File: config.mk
export PLATFORM = asap7
export DESIGN_NAME = pipe_rx_block_decoder
export DESIGN_NICKNAME = d
export VERILOG_FILES = /design/src/rtl/pipe_rx_block_decoder.sv
export SDC_FILE = /design/constraint.sdc
export NUM_CORES = 1
export LEC_CHECK = 0
export ABC_AREA = 0
export BUFFER_PORTS_ARGS = -buffer_cell BUFx2_ASAP7_75t_R
export CAP_MARGIN = 20
export CORE_UTILIZATION = 40
export CORNER = TC
export DETAILED_ROUTE_END_ITERATION = 10
export PLACE_DENSITY = 0.64
export SKIP_LAST_GASP = 1
export SLEW_MARGIN = 25
export SYNTH_ARGS = -nofsm -noshare
export SYNTH_HDL_FRONTEND = slang
export SYNTH_SLANG_ARGS = --single-unit
File: constraint.sdc
# times in ps, capacitances in fF
create_clock -name PCLK -period 1630 [get_ports PCLK]
set_input_delay 81.5 -clock PCLK [delete_from_list [all_inputs] [get_ports PCLK]]
set_output_delay 81.5 -clock PCLK [all_outputs]
set_load 5 [all_outputs]
File: src/rtl/pipe_rx_block_decoder.sv
`default_nettype none
// ============================================================================
// Module   : pipe_rx_block_decoder
// Purpose  : Gen3 128b/130b receive block decoder. Sits directly behind the
//            PIPE Rx interface, assembles 128-bit blocks from per-PCLK beats,
//            classifies ordered sets, extracts TS fields and counts
//            consecutive identical TSs, and hands data blocks to the framer.
// Ports    : PCLK, reset (async, active-high)
//            RxData/RxDataValid/RxStartBlock/RxSyncHeader/RxValid - PIPE Rx
//            blk_data/blk_data_valid   - completed data block + pulse
//            os_valid/os_type          - completed ordered set + class
//            ts_*                      - TS symbols 1..5 of the last TS1/TS2
//            ts_consec_cnt             - saturating identical-TS counter
//            hdr_err/blk_err           - error pulses
// Options  : define PIPE_RX_TS_ID_CHECK_EN to require TS identifier symbols
//            6..15 (0x4A for TS1, 0x45 for TS2) before classifying a TS.
// Revision : 1.0 - initial release
// ============================================================================
module pipe_rx_block_decoder #(
    parameter int DATA_W   = 32,
    parameter int TS_CNT_W = 4
) (
    input  logic                PCLK,
    input  logic                reset,
    input  logic [DATA_W-1:0]   RxData,
    input  logic                RxDataValid,
    input  logic                RxStartBlock,
    input  logic [1:0]          RxSyncHeader,
    input  logic                RxValid,
    output logic [127:0]        blk_data,
    output logic                blk_data_valid,
    output logic                os_valid,
    output logic [2:0]          os_type,
    output logic [7:0]          ts_link_num,
    output logic [7:0]          ts_lane_num,
    output logic [7:0]          ts_n_fts,
    output logic [7:0]          ts_rate_id,
    output logic [7:0]          ts_train_ctl,
    output logic [TS_CNT_W-1:0] ts_consec_cnt,
    output logic                hdr_err,
    output logic                blk_err
);

    localparam int BEATS  = 128 / DATA_W;
    localparam int BCNT_W = (BEATS > 1) ? $clog2(BEATS) : 1;

    localparam logic [BCNT_W-1:0]   c_last_beat = BCNT_W'(BEATS - 1);
    localparam logic [TS_CNT_W-1:0] c_cnt_max   = {TS_CNT_W{1'b1}};

    localparam logic [2:0] c_os_ts1   = 3'd0;
    localparam logic [2:0] c_os_ts2   = 3'd1;
    localparam logic [2:0] c_os_eieos = 3'd2;
    localparam logic [2:0] c_os_eios  = 3'd3;
    localparam logic [2:0] c_os_skp   = 3'd4;
    localparam logic [2:0] c_os_unk   = 3'd7;

    typedef enum logic [1:0] {
        S_IDLE    = 2'd0,
        S_COLLECT = 2'd1,
        S_EMIT    = 2'd2
    } state_t;

    state_t                state_q, state_d;
    logic [BCNT_W-1:0]     beat_cnt_q, beat_cnt_d;
    logic [127:0]          block_q, block_d;
    logic                  is_os_q, is_os_d;
    logic                  prev_ts2_q, prev_ts2_d;

    logic [127:0]          blk_data_q, blk_data_d;
    logic                  blk_data_valid_q, blk_data_valid_d;
    logic                  os_valid_q, os_valid_d;
    logic [2:0]            os_type_q, os_type_d;
    logic [7:0]            ts_link_num_q, ts_link_num_d;
    logic [7:0]            ts_lane_num_q, ts_lane_num_d;
    logic [7:0]            ts_n_fts_q, ts_n_fts_d;
    logic [7:0]            ts_rate_id_q, ts_rate_id_d;
    logic [7:0]            ts_train_ctl_q, ts_train_ctl_d;
    logic [TS_CNT_W-1:0]   ts_consec_cnt_q, ts_consec_cnt_d;
    logic                  hdr_err_q, hdr_err_d;
    logic                  blk_err_q, blk_err_d;

    logic                  w_is_eieos;
    logic                  w_is_eios;
    logic                  w_ts1_ok;
    logic                  w_ts2_ok;
    logic [2:0]            w_os_type;
    logic                  w_ts_same;
    logic                  w_start;
    logic                  w_hdr_ok;

    // ------------------------------------------------------------------
    // Ordered-set classification of the assembled block
    // ------------------------------------------------------------------
    always_comb begin
        w_is_eieos = 1'b1;
        w_is_eios  = 1'b1;
        for (int i = 0; i < 16; i++) begin
            if (block_q[8*i +: 8] != ((i % 2 == 0) ? 8'h00 : 8'hFF)) w_is_eieos = 1'b0;
            if (block_q[8*i +: 8] != 8'h66) w_is_eios = 1'b0;
        end
    end

`ifdef PIPE_RX_TS_ID_CHECK_EN
    always_comb begin
        w_ts1_ok = 1'b1;
        w_ts2_ok = 1'b1;
        for (int i = 6; i < 16; i++) begin
            if (block_q[8*i +: 8] != 8'h4A) w_ts1_ok = 1'b0;
            if (block_q[8*i +: 8] != 8'h45) w_ts2_ok = 1'b0;
        end
    end
`else
    assign w_ts1_ok = 1'b1;
    assign w_ts2_ok = 1'b1;
`endif

    always_comb begin
        case (block_q[7:0])
            8'h1E:   w_os_type = w_ts1_ok   ? c_os_ts1   : c_os_unk;
            8'h2D:   w_os_type = w_ts2_ok   ? c_os_ts2   : c_os_unk;
            8'hAA:   w_os_type = c_os_skp;
            8'h00:   w_os_type = w_is_eieos ? c_os_eieos : c_os_unk;
            8'h66:   w_os_type = w_is_eios  ? c_os_eios  : c_os_unk;
            default: w_os_type = c_os_unk;
        endcase
    end

    // Same TS type and same symbols 1..5 as the last TS seen
    assign w_ts_same = (prev_ts2_q == (w_os_type == c_os_ts2)) &&
                       (block_q[15:8]  == ts_link_num_q)  &&
                       (block_q[23:16] == ts_lane_num_q)  &&
                       (block_q[31:24] == ts_n_fts_q)     &&
                       (block_q[39:32] == ts_rate_id_q)   &&
                       (block_q[47:40] == ts_train_ctl_q);

    assign w_start  = RxValid && RxDataValid && RxStartBlock;
    assign w_hdr_ok = (RxSyncHeader == 2'b01) || (RxSyncHeader == 2'b10);

    // ------------------------------------------------------------------
    // Next-state logic
    // ------------------------------------------------------------------
    always_comb begin
        state_d          = state_q;
        beat_cnt_d       = beat_cnt_q;
        block_d          = block_q;
        is_os_d          = is_os_q;
        prev_ts2_d       = prev_ts2_q;
        blk_data_d       = blk_data_q;
        blk_data_valid_d = 1'b0;
        os_valid_d       = 1'b0;
        os_type_d        = os_type_q;
        ts_link_num_d    = ts_link_num_q;
        ts_lane_num_d    = ts_lane_num_q;
        ts_n_fts_d       = ts_n_fts_q;
        ts_rate_id_d     = ts_rate_id_q;
        ts_train_ctl_d   = ts_train_ctl_q;
        ts_consec_cnt_d  = ts_consec_cnt_q;
        hdr_err_d        = 1'b0;
        blk_err_d        = 1'b0;

        case (state_q)
            S_COLLECT: begin
                if (!RxValid) begin
                    blk_err_d  = 1'b1;
                    state_d    = S_IDLE;
                    beat_cnt_d = '0;
                end else if (RxDataValid && !RxStartBlock) begin
                    for (int b = 0; b < BEATS; b++) begin
                        if (beat_cnt_q == BCNT_W'(b)) block_d[b*DATA_W +: DATA_W] = RxData;
                    end
                    if (beat_cnt_q == c_last_beat) begin
                        state_d    = S_EMIT;
                        beat_cnt_d = '0;
                    end else begin
                        beat_cnt_d = beat_cnt_q + BCNT_W'(1);
                    end
                end else if (w_start) begin
                    // Truncated block; the restart itself is handled below
                    blk_err_d = 1'b1;
                end
            end
            S_EMIT: begin
                state_d = S_IDLE;
            end
            default: begin
                state_d = S_IDLE;
            end
        endcase

        // Beat 0 of a new block: from IDLE, on the EMIT edge (no bubble),
        // or replacing a truncated block in COLLECT.
        if (w_start) begin
            if (w_hdr_ok) begin
                block_d[DATA_W-1:0] = RxData;
                is_os_d             = (RxSyncHeader == 2'b01);
                beat_cnt_d          = BCNT_W'(1);
                state_d             = S_COLLECT;
            end else begin
                hdr_err_d  = 1'b1;
                beat_cnt_d = '0;
                state_d    = S_IDLE;
            end
        end

        // Emission reads block_q, so a new beat 0 landing on this edge is safe
        if ((state_q == S_EMIT) && RxValid) begin
            if (is_os_q) begin
                os_valid_d = 1'b1;
                os_type_d  = w_os_type;
                if ((w_os_type == c_os_ts1) || (w_os_type == c_os_ts2)) begin
                    ts_link_num_d  = block_q[15:8];
                    ts_lane_num_d  = block_q[23:16];
                    ts_n_fts_d     = block_q[31:24];
                    ts_rate_id_d   = block_q[39:32];
                    ts_train_ctl_d = block_q[47:40];
                    prev_ts2_d     = (w_os_type == c_os_ts2);
                    if (!w_ts_same) begin
                        ts_consec_cnt_d = TS_CNT_W'(1);
                    end else if (ts_consec_cnt_q != c_cnt_max) begin
                        ts_consec_cnt_d = ts_consec_cnt_q + TS_CNT_W'(1);
                    end
                end else if (w_os_type != c_os_skp) begin
                    ts_consec_cnt_d = '0;
                end
            end else begin
                blk_data_d       = block_q;
                blk_data_valid_d = 1'b1;
                ts_consec_cnt_d  = '0;
            end
        end

        if (blk_err_d || !RxValid) begin
            ts_consec_cnt_d = '0;
        end
    end

    // ------------------------------------------------------------------
    // State registers
    // ------------------------------------------------------------------
    always_ff @(posedge PCLK or posedge reset) begin
        if (reset) begin
            state_q          <= S_IDLE;
            beat_cnt_q       <= '0;
            block_q          <= '0;
            is_os_q          <= 1'b0;
            prev_ts2_q       <= 1'b0;
            blk_data_q       <= '0;
            blk_data_valid_q <= 1'b0;
            os_valid_q       <= 1'b0;
            os_type_q        <= '0;
            ts_link_num_q    <= '0;
            ts_lane_num_q    <= '0;
            ts_n_fts_q       <= '0;
            ts_rate_id_q     <= '0;
            ts_train_ctl_q   <= '0;
            ts_consec_cnt_q  <= '0;
            hdr_err_q        <= 1'b0;
            blk_err_q        <= 1'b0;
        end else begin
            state_q          <= state_d;
            beat_cnt_q       <= beat_cnt_d;
            block_q          <= block_d;
            is_os_q          <= is_os_d;
            prev_ts2_q       <= prev_ts2_d;
            blk_data_q       <= blk_data_d;
            blk_data_valid_q <= blk_data_valid_d;
            os_valid_q       <= os_valid_d;
            os_type_q        <= os_type_d;
            ts_link_num_q    <= ts_link_num_d;
            ts_lane_num_q    <= ts_lane_num_d;
            ts_n_fts_q       <= ts_n_fts_d;
            ts_rate_id_q     <= ts_rate_id_d;
            ts_train_ctl_q   <= ts_train_ctl_d;
            ts_consec_cnt_q  <= ts_consec_cnt_d;
            hdr_err_q        <= hdr_err_d;
            blk_err_q        <= blk_err_d;
        end
    end

    assign blk_data       = blk_data_q;
    assign blk_data_valid = blk_data_valid_q;
    assign os_valid       = os_valid_q;
    assign os_type        = os_type_q;
    assign ts_link_num    = ts_link_num_q;
    assign ts_lane_num    = ts_lane_num_q;
    assign ts_n_fts       = ts_n_fts_q;
    assign ts_rate_id     = ts_rate_id_q;
    assign ts_train_ctl   = ts_train_ctl_q;
    assign ts_consec_cnt  = ts_consec_cnt_q;
    assign hdr_err        = hdr_err_q;
    assign blk_err        = blk_err_q;

endmodule
`default_nettype wire

======== Word level (Yosys, flattened, before mapping) ========
Cells that the tools add are included.
word-level totals
  register bits after elaboration ......... 313
operators by class
  $add $sub $neg .......................... 2
  eq/ne operators ......................... 49
  muxes and demuxes ....................... 69
  bitwise logic cells ..................... 1
  reductions and logical operators ........ 37
operators by type and width
  cell                 number
  $mux 32              6
  $ne 8x7->1 const B   16
  $ne 8x8->1 const B   8
  $reduce_bool 8->1    8
  $mux 1               43
  $eq 8x8->1           5
  $mux 4               7
  $mux 2               10
  $pmux 3 s5           1
  $ne 4x4->1 const B   3
  $reduce_and 4->1     3
  $reduce_and 2->1     5
  $logic_and 1x1->1    9
  $eq 2x2->1 const B   4
  $eq 8x5->1 const B   1
  $eq 8x6->1 const B   1
  $eq 8x7->1 const B   1
  $eq 8x8->1 const B   1
  $logic_not 8->1      1
  $eq 2x1->1 const B   3
  $mux 3               2
  $reduce_and 3->1     2
  $ne 5x3->1 const B   1
  $add 4x1->4 const B  1
  other kinds (12)     16

======== Logic depth before layout (Yosys ltp) ========
Gate-level depths: netlist (run 1).
  depth in word-level cells ............... 31
  depth in mapped cells ................... 9
  mapped depth without buffers ............ 7

======== Least setup slack after synthesis (run 1) ========
OpenSTA, ideal clock, no wires.
  path type ............................... input to register
  start point ............................. input port RxValid
  end point ............................... register block_q[46]
  setup time .............................. 18.8 ps
  arrival time ............................ 334.7 ps
  path slack .............................. 1276.5 ps
  cell stages on the path ................. 8
  path buffers ............................ 3
  cell sequence ........................... BUFx2 -> INVx1 -> OR5x1 -> OR3x1 -> BUFx2 -> BUFx2 -> NAND2x1 -> OA21x2
on the way
  word-level cells in the longest chain between the ends .. 1
ends and longest elaborated chain
  item                        RTL line  text
  start, declared             29        input logic RxValid,
  $reduce_and 4->1 (no line)  --
  end signal, assigned        262       block_q <= block_d;
  end, declared               65        logic [127:0] block_q, block_d;
Every way passes these cells.
A chain may end at the register's enable or synchronous reset.

======== Final worst setup path (run 1) ========
  start point ............................. register is_os_q
  end point ............................... register blk_data_q[39] (netlist: blk_data[39])
on the way
  word-level cells in the longest chain between the ends .. 2
ends and longest elaborated chain
  item                        RTL line  text
  start, declared             66        logic is_os_q, is_os_d;
  start signal, assigned      263       is_os_q <= is_os_d;
  $not 1->1 (no line)         --
  $reduce_and 2->1 (no line)  --
  end signal, assigned        265       blk_data_q <= blk_data_d;
  end, declared               69        logic [127:0] blk_data_q, blk_data_d;
Every way passes these cells.

==> results of run 1 <==
-- synth_stat cells (all sizes together), types with 7 or more instances --
cell         n  share of area [%]
XOR2        42                3.1
DFFASRHQN  313                 55
INV        255                5.2
AND4        13               0.62
OR2         12               0.49
AO21        39                1.6
OA21       269                 13
BUF         87                3.0
OR3         29                1.2
AOI21        7               0.38
NAND2      258                 10
OR5         24                1.3
OR4         47                2.2
NOR2        35                1.4
-- state kept, by name, summed over array words and instances (netlist names), 3 cells and up --
register and flops:
ts_train_ctl 8, block_q 128, ts_consec_cnt 4, blk_data 128, ts_lane_num 8, ts_n_fts 8
ts_link_num 8, ts_rate_id 8, os_type 3
-- report_power, final --
group          internal, mW  switching (mW)  leakage (nW)  total (mW)
Combinational        0.0508          0.0596           104       0.110
Sequential            0.214          0.0321          57.3       0.246
Clock                0.0900          0.0833          11.5       0.173
Total                 0.355           0.175           172       0.530
-- final timing paths --
kind | cells past startpoint | start | end
min in group PCLK | 2 | RxValid | beat_cnt_q[0]$_DFFE_PP0P_
worst max register to register | 6 | is_os_q$_DFFE_PP0P_ | blk_data[39]$_DFFE_PP0P_
worst max-delay path | 6 | is_os_q$_DFFE_PP0P_ | blk_data[39]$_DFFE_PP0P_
max in group asynchronous | 5 | reset | blk_data[90]$_DFFE_PP0P_
worst min-delay path | 2 | reset | blk_data[35]$_DFFE_PP0P_
worst min register to register | 1 | prev_ts2_q$_DFFE_PP0P_ | prev_ts2_q$_DFFE_PP0P_
-- layout make-up --
| type | instances | area (um^2) |
|---|---|---|
| fillers | 2694 | 277.4 |
| flip-flops and latches | 313 | 118.7 |
| multi-input cells | 798 | 79.26 |
| repair buffers | 235 | 18.72 |
| tie cells | 313 | 13.69 |
| inverters | 255 | 11.24 |
| clock buffers | 28 | 6.882 |
| well taps | 170 | 4.957 |
| clock inverters | 6 | 0.9040 |
-- critical path, delay by kind of cell (launching register included) --
family	cells	cell delay, ps
AOI/OAI and AO/OA	1	27
buffers and inverters	3	159
DFF	1	70
and+or+nand+nor	2	86
-- cell families (layout without fill, tap and decap cells) --
kind of cell	Yosys count	after routing	synth area share, %
compound gates	327	327	15.43
buf+inv	342	524	8.208
xor+xnor	42	42	3.124
other cells	1	313	0.02028
simple gates	429	429	18.19
flops	313	313	55.02
-- per-layer routing --
metal	share of wire, %	global-route usage [%]	up-vias
M1	-	-	5252
M2	36	24.63	8459
M3	48	20.70	1063
M4	12	3.097	173
M5	3.9	2.458	0
M6	0	0	0
M7	0	0	-
==> summary.txt, run 1 <==
status -> finished clean
IO Pins -> 218
Synth Warn # -> 1
max_cap viols -> 0
Setup crit end kind -> flip-flop
Final nets -> 1,974
FMAX -> 2275 MHz
vias in the first global route -> 13,143
final hold violations -> 0
post-cts hold buffer count -> 1
CTS tree -> built
final worst-path setup slack -> 1190 ps
crit-path max cell delay -> 81 ps
gr ovfl total -> 0
Rows -> 85
die footprint -> 635.9 um^2
TNS Setup -> 0 ps
cell chain of the critical path -> INVx1 -> OR4x1 -> BUFx3 -> BUFx3 -> NAND2x1 -> OA21x2
Placed Cells incl. Taps -> 2,079
Core Area -> 531.7 um^2
VDD IR-drop max -> 830.9 uV
GR Util All Layers -> 10.37%
DP HPWL -> 4.244 mm
unrepaired setup endpoints after global routing -> false
DRC Markers -> 0
worst slack at placement -> 1136 ps
count of different cell masters after synthesis -> 29
final period utilization -> 26.97%
WL per Instance -> 2.646 um
wire length on M3 -> 2.711 mm
setup bufs post-CTS -> 0
Cell Pwr Density -> 2085 mW/mm^2
most frequent cells in the layout -> 313 x DFFASRHQNx1, 313 x TIEHIx1, 269 x OA21x2
slowest CP cell -> BUFx3
worst skew pair latency -> 92 ps
Die X-Extent -> 25.22 um
Finished Cell Area -> 254.3 um^2
Post-CTS Resized -> 0
Cell Area, Placed -> 244.8 um^2
Clock Skews -> 10.86 ps
pin count of the biggest net entering global routing -> 128
DR WL M4 -> 684 um
CP dominant cell by count -> BUFx3
Final Util -> 47.83%
sequential share of the synthesized area -> 55.02%
worst hold slack -> 4.931 ps
Tot Pwr -> 530.2 uW
P&R area growth vs syn -> 17.93%
clock-pin slew on the worst setup and hold paths -> 16 ps
Die Y -> 25.22 um
Main synth FF type -> DFFASRHQNx1
WS Path Type -> flip-flop to flip-flop
ratio of cells with drive above 1 in the final layout -> 31.01%
asr flop ratio synth -> 100.0%
TritonCTS Sinks -> 313
post-route ant nets -> 0
TritonCTS buffer count -> 19
worst rel slew slack -> 27.48%
flop2flop setup slack -> 1190 ps
Leak -> 172.4 nW
syn avg cell area -> 0.1483 um^2
Starting Density -> 40.56%
worst min-delay path category -> input port to asynchronous set/reset pin
Worst Path Required -> 1697 ps
PortBufs -> 217
Worst setup SP type -> flip-flop
Post-Syn Instances -> 1,454
First-pass DRT Iterations -> 4
final std cells w/o fill -> 2,118
Yosys reg bits -> 313
Max Slew Vio Count -> 0
via count -> 14,947
CTS HTree Levels -> 1
ant diodes -> 0
initial detailed-routing violation count -> 373
Worst EP arrival -> 507 ps
crit path time final -> 439.6 ps
DR vias/cell -> 7.057
Critical Path Fanout Max -> 52
Bufs on Longest Clock Path -> 3
clk root buf -> BUFx8
GPL Wtd Cong -> 0.5923
first-pass GRT wire length -> 8.135 mm
Routed Wire Length -> 5.604 mm
worst-margin pin slew -> 232.1 ps
synthesized area -> 215.6 um^2
# setup viols final -> 0
M2 WL -> 1.992 mm
No activity file was read; power rests on OpenSTA's default activity.
==> run 2: changes to the inputs <==
- ABC_AREA: 0 -> 1
- PLACE_DENSITY: 0.64 -> 0.67
- clock period: 1630 -> 360 ps (I/O delays scaled with it)
==> summary.txt, run 2 <==
post-synth top area share -> 53.14%
setup bufs post-CTS -> 0
post-route ant nets -> 0
initial detailed-routing violation count -> 410
cell count of the worst reg-to-reg path -> 9
asr flop ratio synth -> 100.0%
Rows -> 87
most common cell after layout, fill and taps aside -> BUFx2
DRC Markers -> 0
sequential share of power -> 43.2%
Cell Area, Placed -> 256.4 um^2
GPL Wtd Cong -> 0.6044
P&R area growth vs syn -> 22.38%
count of different cell masters after synthesis -> 35
Worst Hold Launch -> RxData[5]
Leak -> 219.0 nW
Worst setup SP type -> flip-flop
# setup viols final -> 0
Final nets -> 2,264
Switch Pwr -> 864.3 uW
Max Slew Vio Count -> 0
Logic pwr share -> 26.3%
Die X-Extent -> 25.63 um
TNS Setup -> 0 ps
GR Util All Layers -> 10.80%
CTS HTree Levels -> 1
Yosys reg bits -> 313
gr ovfl total -> 0
final std cells w/o fill -> 2,411
WL per Instance -> 2.464 um
ant diodes -> 0
sequential share of the synthesized area -> 53.14%
FMAX -> 3008 MHz
worst hold endpoint -> block_q[101]$_DFFE_PP0P_
Worst EP arrival -> 400 ps
worst-margin pin slew -> 187.8 ps
Setup crit end kind -> flip-flop
TritonCTS Sinks -> 313
VDD IR-drop max -> 3713 uV
Bufs on Longest Clock Path -> 3
vias in the first global route -> 14,689
Die Y -> 25.63 um
die footprint -> 656.7 um^2
Int Pwr -> 1.626 mW
crit path time final -> 332.5 ps
Net Sw Frac -> 34.71%
R2R Path Start -> state_q[0]$_DFFE_PP0P_
status -> finished clean
most frequent cell after synthesis -> DFFASRHQNx1
ratio of cells with drive above 1 in the final layout -> 24.23%
Synth Warn # -> 1
final hold violations -> 0
most frequent cells in the layout -> 338 x BUFx2, 313 x DFFASRHQNx1, 313 x TIEHIx1
clock-pin slew on the worst setup and hold paths -> 16 ps
via count -> 16,654
first-pass GRT wire length -> 8.750 mm
Tot Pwr -> 2.490 mW
clk root buf -> BUFx8
unrepaired setup endpoints after global routing -> false
worst slack at placement -> 41.30 ps
clock network power share -> 30.6%
Worst Path Required -> 428 ps
IO Pins -> 218
Placed Cells incl. Taps -> 2,257
Critical Path Fanout Max -> 64
worst min-delay path category -> input port to flip-flop
Core Area -> 554.3 um^2
post-synth top area cell -> DFFASRHQNx1
flop2flop setup slack -> 28 ps
max_cap viols -> 0
top cells by area, synth -> DFFASRHQNx1 53%, AO21x1 9.5%, NOR2x1 8.7%, INVx1 5.9%, NAND2x1 4.9%
CTS tree -> built
syn avg cell area -> 0.1406 um^2
Cell Pwr Density -> 9113 mW/mm^2
synthesized area -> 223.3 um^2
Worst R2R End -> block_q[27]$_DFF_PP0_
WHS Path Cells -> 4
worst hold slack -> 3.967 ps
DP HPWL -> 4.382 mm
First-pass DRT Iterations -> 4
Post-synth top cells -> 313 x DFFASRHQNx1, 303 x INVx1, 242 x AO21x1
PortBufs -> 217
Post-Syn Instances -> 1,588
final period utilization -> 92.36%
Starting Density -> 40.28%
pin count of the biggest net entering global routing -> 75
WS Path Type -> flip-flop to flip-flop
DR vias/cell -> 6.908
Main synth FF type -> DFFASRHQNx1
Finished Cell Area -> 273.3 um^2
worst rel slew slack -> 41.32%
Routed Wire Length -> 5.941 mm
TritonCTS buffer count -> 18
final worst-path setup slack -> 27.51 ps
Post-CTS Resized -> 0
Clock Skews -> 8.694 ps
worst skew pair latency -> 89 ps
Final Util -> 49.30%
## run 2: cell types whose count changed after synthesis, sizes merged, moves of 17 or more
cell   delta
AND2     +17
AND3     +73
AND4     +37
AO21    +203
INV      +50
NAND2   -133
NOR2    +192
OA21    -208
OR3      -25
OR4      -35
OR5      -23
XNOR2    +31
XOR2     -30
## run 2: repair_timing
action / 4_1_cts / 5_1_grt
hold buffers: 113 / 7
endpoints found under the setup margin: 0 / 0
hold endpoints to repair: 190 / 13
## run 2: metal layers
metal	routed length (um)	share of wire, %	track usage (%)
M7	0	0	0
M6	5	0.084	0
M5	159	2.7	1.863
M4	780	13	2.645
M3	2879	48	22.03
M2	2116	36	26.31
## run 2: kinds of logic (layout without fill, tap and decap cells)
group	count (synthesis)	after routing	synth area share, %
buffers and inverters	382	719	8.802
AND/OR/NAND/NOR	528	528	21.66
XOR/XNOR	43	43	3.141
AO/OA/AOI/OAI	321	321	13.24
flip-flops	313	313	53.14
other	1	313	0.01959
## run 2: cell type report
type / instances / area (um^2)
fillers: 2960 / 281.0
flip-flops and latches: 313 / 118.7
multi-input cells: 892 / 84.94
repair buffers: 382 / 29.85
tie cells: 313 / 13.69
inverters: 305 / 13.50
clock buffers: 23 / 6.284
well taps: 174 / 5.074
clock inverters: 9 / 1.283
## run 2: critical path: stages, from the launching register on
cell,delay [ps]
DFFASRHQNx1,60
INVx2,15
AND3x1,30
AND3x1,36
AND3x4,32
NOR2x2,10
BUFx10,34
NAND2x1,26
OA21x2,25
BUFx2,17
## run 2: power groups by stage
stage                     logic, mW  clock network (mW)  registers, mW
final                         0.654               0.762           1.07
after global routing          0.682               0.794           1.08
after CTS                     0.646               0.766           1.08
after detailed placement      0.607                   0           1.10
after global placement        0.603                   0           1.09
after floorplan               0.476                   0           1.08
## run 2: worst max-delay path by stage
stage                                       from                            to  cells after the start
after detailed placement    block_q[5]$_DFF_PP0_    ts_link_num[6]$_DFFE_PP0P_                      9
after CTS                   block_q[5]$_DFF_PP0_    ts_link_num[6]$_DFFE_PP0P_                      9
final                     state_q[0]$_DFFE_PP0P_         block_q[27]$_DFF_PP0_                      9
after global routing        block_q[5]$_DFF_PP0_   ts_train_ctl[4]$_DFFE_PP0P_                      9
after global placement      block_q[0]$_DFF_PP0_     ts_rate_id[4]$_DFFE_PP0P_                      9
after floorplan             block_q[2]$_DFF_PP0_  ts_consec_cnt[2]$_DFFE_PP0P_                     10
==> run 3: changes to the inputs <==
- CORE_MARGIN: unset -> 2
- CTS_CLUSTER_SIZE: unset -> 16
- HOLD_SLACK_MARGIN: unset -> 12.0
==> summary.txt, run 3 (synthesis results as in run 2) <==
TritonCTS buffer count -> 23
clock network power share -> 31.0%
CP dominant cell by count -> AND3x1
TritonCTS Sinks -> 313
WS Path Type -> flip-flop to flip-flop
GPL Wtd Cong -> 0.5772
via count -> 16,656
max_cap viols -> 0
ratio of cells with drive above 1 in the final layout -> 25.26%
unrepaired setup endpoints after global routing -> false
crit path time final -> 353.2 ps
cell chain of the critical path -> INVx2 -> AND3x1 -> AND3x1 -> AND3x4 -> NOR2x2 -> BUFx10 -> NAND2x1 -> OA21x2 -> BUFx2
crit-path max cell delay -> 60 ps
CP top delay family -> simple AND/OR/NAND/NOR gates
WL per Instance -> 2.511 um
clk root buf -> BUFx8
ant diodes -> 0
Die Y -> 27.63 um
buffers plus inverters on the worst setup path -> 3
Setup crit end kind -> flip-flop
TNS Setup -> 0 ps
Post-CTS Resized -> 0
final period utilization -> 98.11%
Starting Density -> 40.84%
global route hottest layer -> M2
CTS HTree Levels -> 1
DR vias/cell -> 6.826
worst rel slew slack -> 39.61%
Leak -> 222.0 nW
Core Area -> 546.7 um^2
worst-margin pin slew -> 193.3 ps
M4 Use GR -> 3.494%
Tot Pwr -> 2.523 mW
DP HPWL -> 4.573 mm
Worst EP arrival -> 422 ps
post-route ant nets -> 0
# setup viols final -> 0
initial detailed-routing violation count -> 454
Die X-Extent -> 27.63 um
sequential share of power -> 42.8%
FMAX -> 2831 MHz
PortBufs -> 217
Worst setup SP type -> flip-flop
Routed Wire Length -> 6.126 mm
Rows -> 86
Switch Pwr -> 853.5 uW
pin count of the biggest net entering global routing -> 79
Net Sw Frac -> 33.82%
gr ovfl total -> 0
GR Util All Layers -> 9.397%
P&R area growth vs syn -> 23.30%
worst skew pair latency -> 94 ps
status -> finished clean
M3 Track Usage GR -> 19.09%
worst min-delay path category -> input port to flip-flop
First-pass DRT Iterations -> 4
CTS tree -> built
Critical Path Fanout Max -> 64
most frequent cells in the layout -> 379 x BUFx2, 313 x DFFASRHQNx1, 313 x TIEHIx1
die footprint -> 763.2 um^2
Cell Pwr Density -> 9165 mW/mm^2
M2 Use GR -> 21.53%
VDD IR-drop max -> 4059 uV
IO Pins -> 218
Max Slew Vio Count -> 0
vias in the first global route -> 14,800
Int Pwr -> 1.670 mW
most common cell after layout, fill and taps aside -> BUFx2
Clock Skews -> 10.26 ps
first-pass GRT wire length -> 9.021 mm
Final nets -> 2,307
Worst Path Required -> 429 ps
final hold violations -> 0
slowest CP cell -> DFFASRHQNx1
Logic pwr share -> 26.2%
Bufs on Longest Clock Path -> 3
DRC Markers -> 0
clock-pin slew on the worst setup and hold paths -> 13 ps
## run 3: stage by stage
stage | area, um^2 | worst slack (ps) | hold WS (ps) | utilization, % | cells
after floorplan | 237.0 | 61.67 | 25.90 | - | 1900
final | 275.3 | 6.811 | 16.24 | 50.36 | 2440
after global placement | 256.3 | 45.72 | 37.80 | 46.89 | 2253
after global routing | 275.3 | 0.5205 | 14.03 | 50.36 | 2440
after detailed placement | 256.3 | 41.87 | 36.18 | 46.89 | 2253
after CTS | 275.3 | 21.88 | 13.03 | 50.36 | 2440
## run 3: layer usage
metal,part of all wire (%),up-vias,wire length (um)
M1,-,5959,-
M2,34,9208,2090
M3,48,1302,2947
M4,15,183,894
M5,3.1,4,188
M6,0.098,0,6
M7,0,-,0
## run 3: final cells by class
cell class	count	area, um^2
Clock buffer	23	6.940
Inverter	305	13.50
Tie cell	313	13.69
Fill cell	2871	271.4
Clock inverter	2	0.2624
Sequential cell	313	118.7
Timing Repair Buffer	420	32.32
Multi-Input combinational cell	892	84.94
Tap cell	172	5.016
## run 3: worst paths after layout
check | endpoint | slack [ps] | start | depth (start not counted)
max | block_q[31]$_DFF_PP0_ | 7 | state_q[0]$_DFFE_PP0P_ | 9
max reg2reg | block_q[31]$_DFF_PP0_ | 7 | state_q[0]$_DFFE_PP0P_ | 9
min | block_q[1]$_DFF_PP0_ | 16 | RxData[1] | 5
max in group asynchronous | block_q[99]$_DFFE_PP0P_ | 260 | reset | 6
min reg2reg | blk_data[67]$_DFFE_PP0P_ | 70 | blk_data[67]$_DFFE_PP0P_ | 2
min in group asynchronous | block_q[126]$_DFFE_PP0P_ | 19 | reset | 6
## run 3: worst reg2reg max path, delay by kind of cell (launching register included)
| family | cells | stage delay, ps |
|---|---|---|
| AO/OA/AOI/OAI | 1 | 25 |
| buffers and inverters | 3 | 68 |
| flip-flops | 1 | 60 |
| AND/OR/NAND/NOR | 5 | 175 |
## run 3: timing repair
action                                 4_1_cts  5_1_grt
setup buffers                                0        0
endpoints found under the hold margin      385        0
hold buffers                               162        0
## run 3: power by group through the flow
| stage | combinational, mW | clock [mW] | sequential [mW] |
|---|---|---|---|
| 6_report | 0.661 | 0.781 | 1.08 |
| 2_1_floorplan | 0.476 | 0 | 1.08 |
| 4_1_cts | 0.659 | 0.783 | 1.08 |
| 3_3_place_gp | 0.598 | 0 | 1.10 |
| 3_5_place_dp | 0.603 | 0 | 1.10 |
| 5_1_grt | 0.692 | 0.813 | 1.09 |
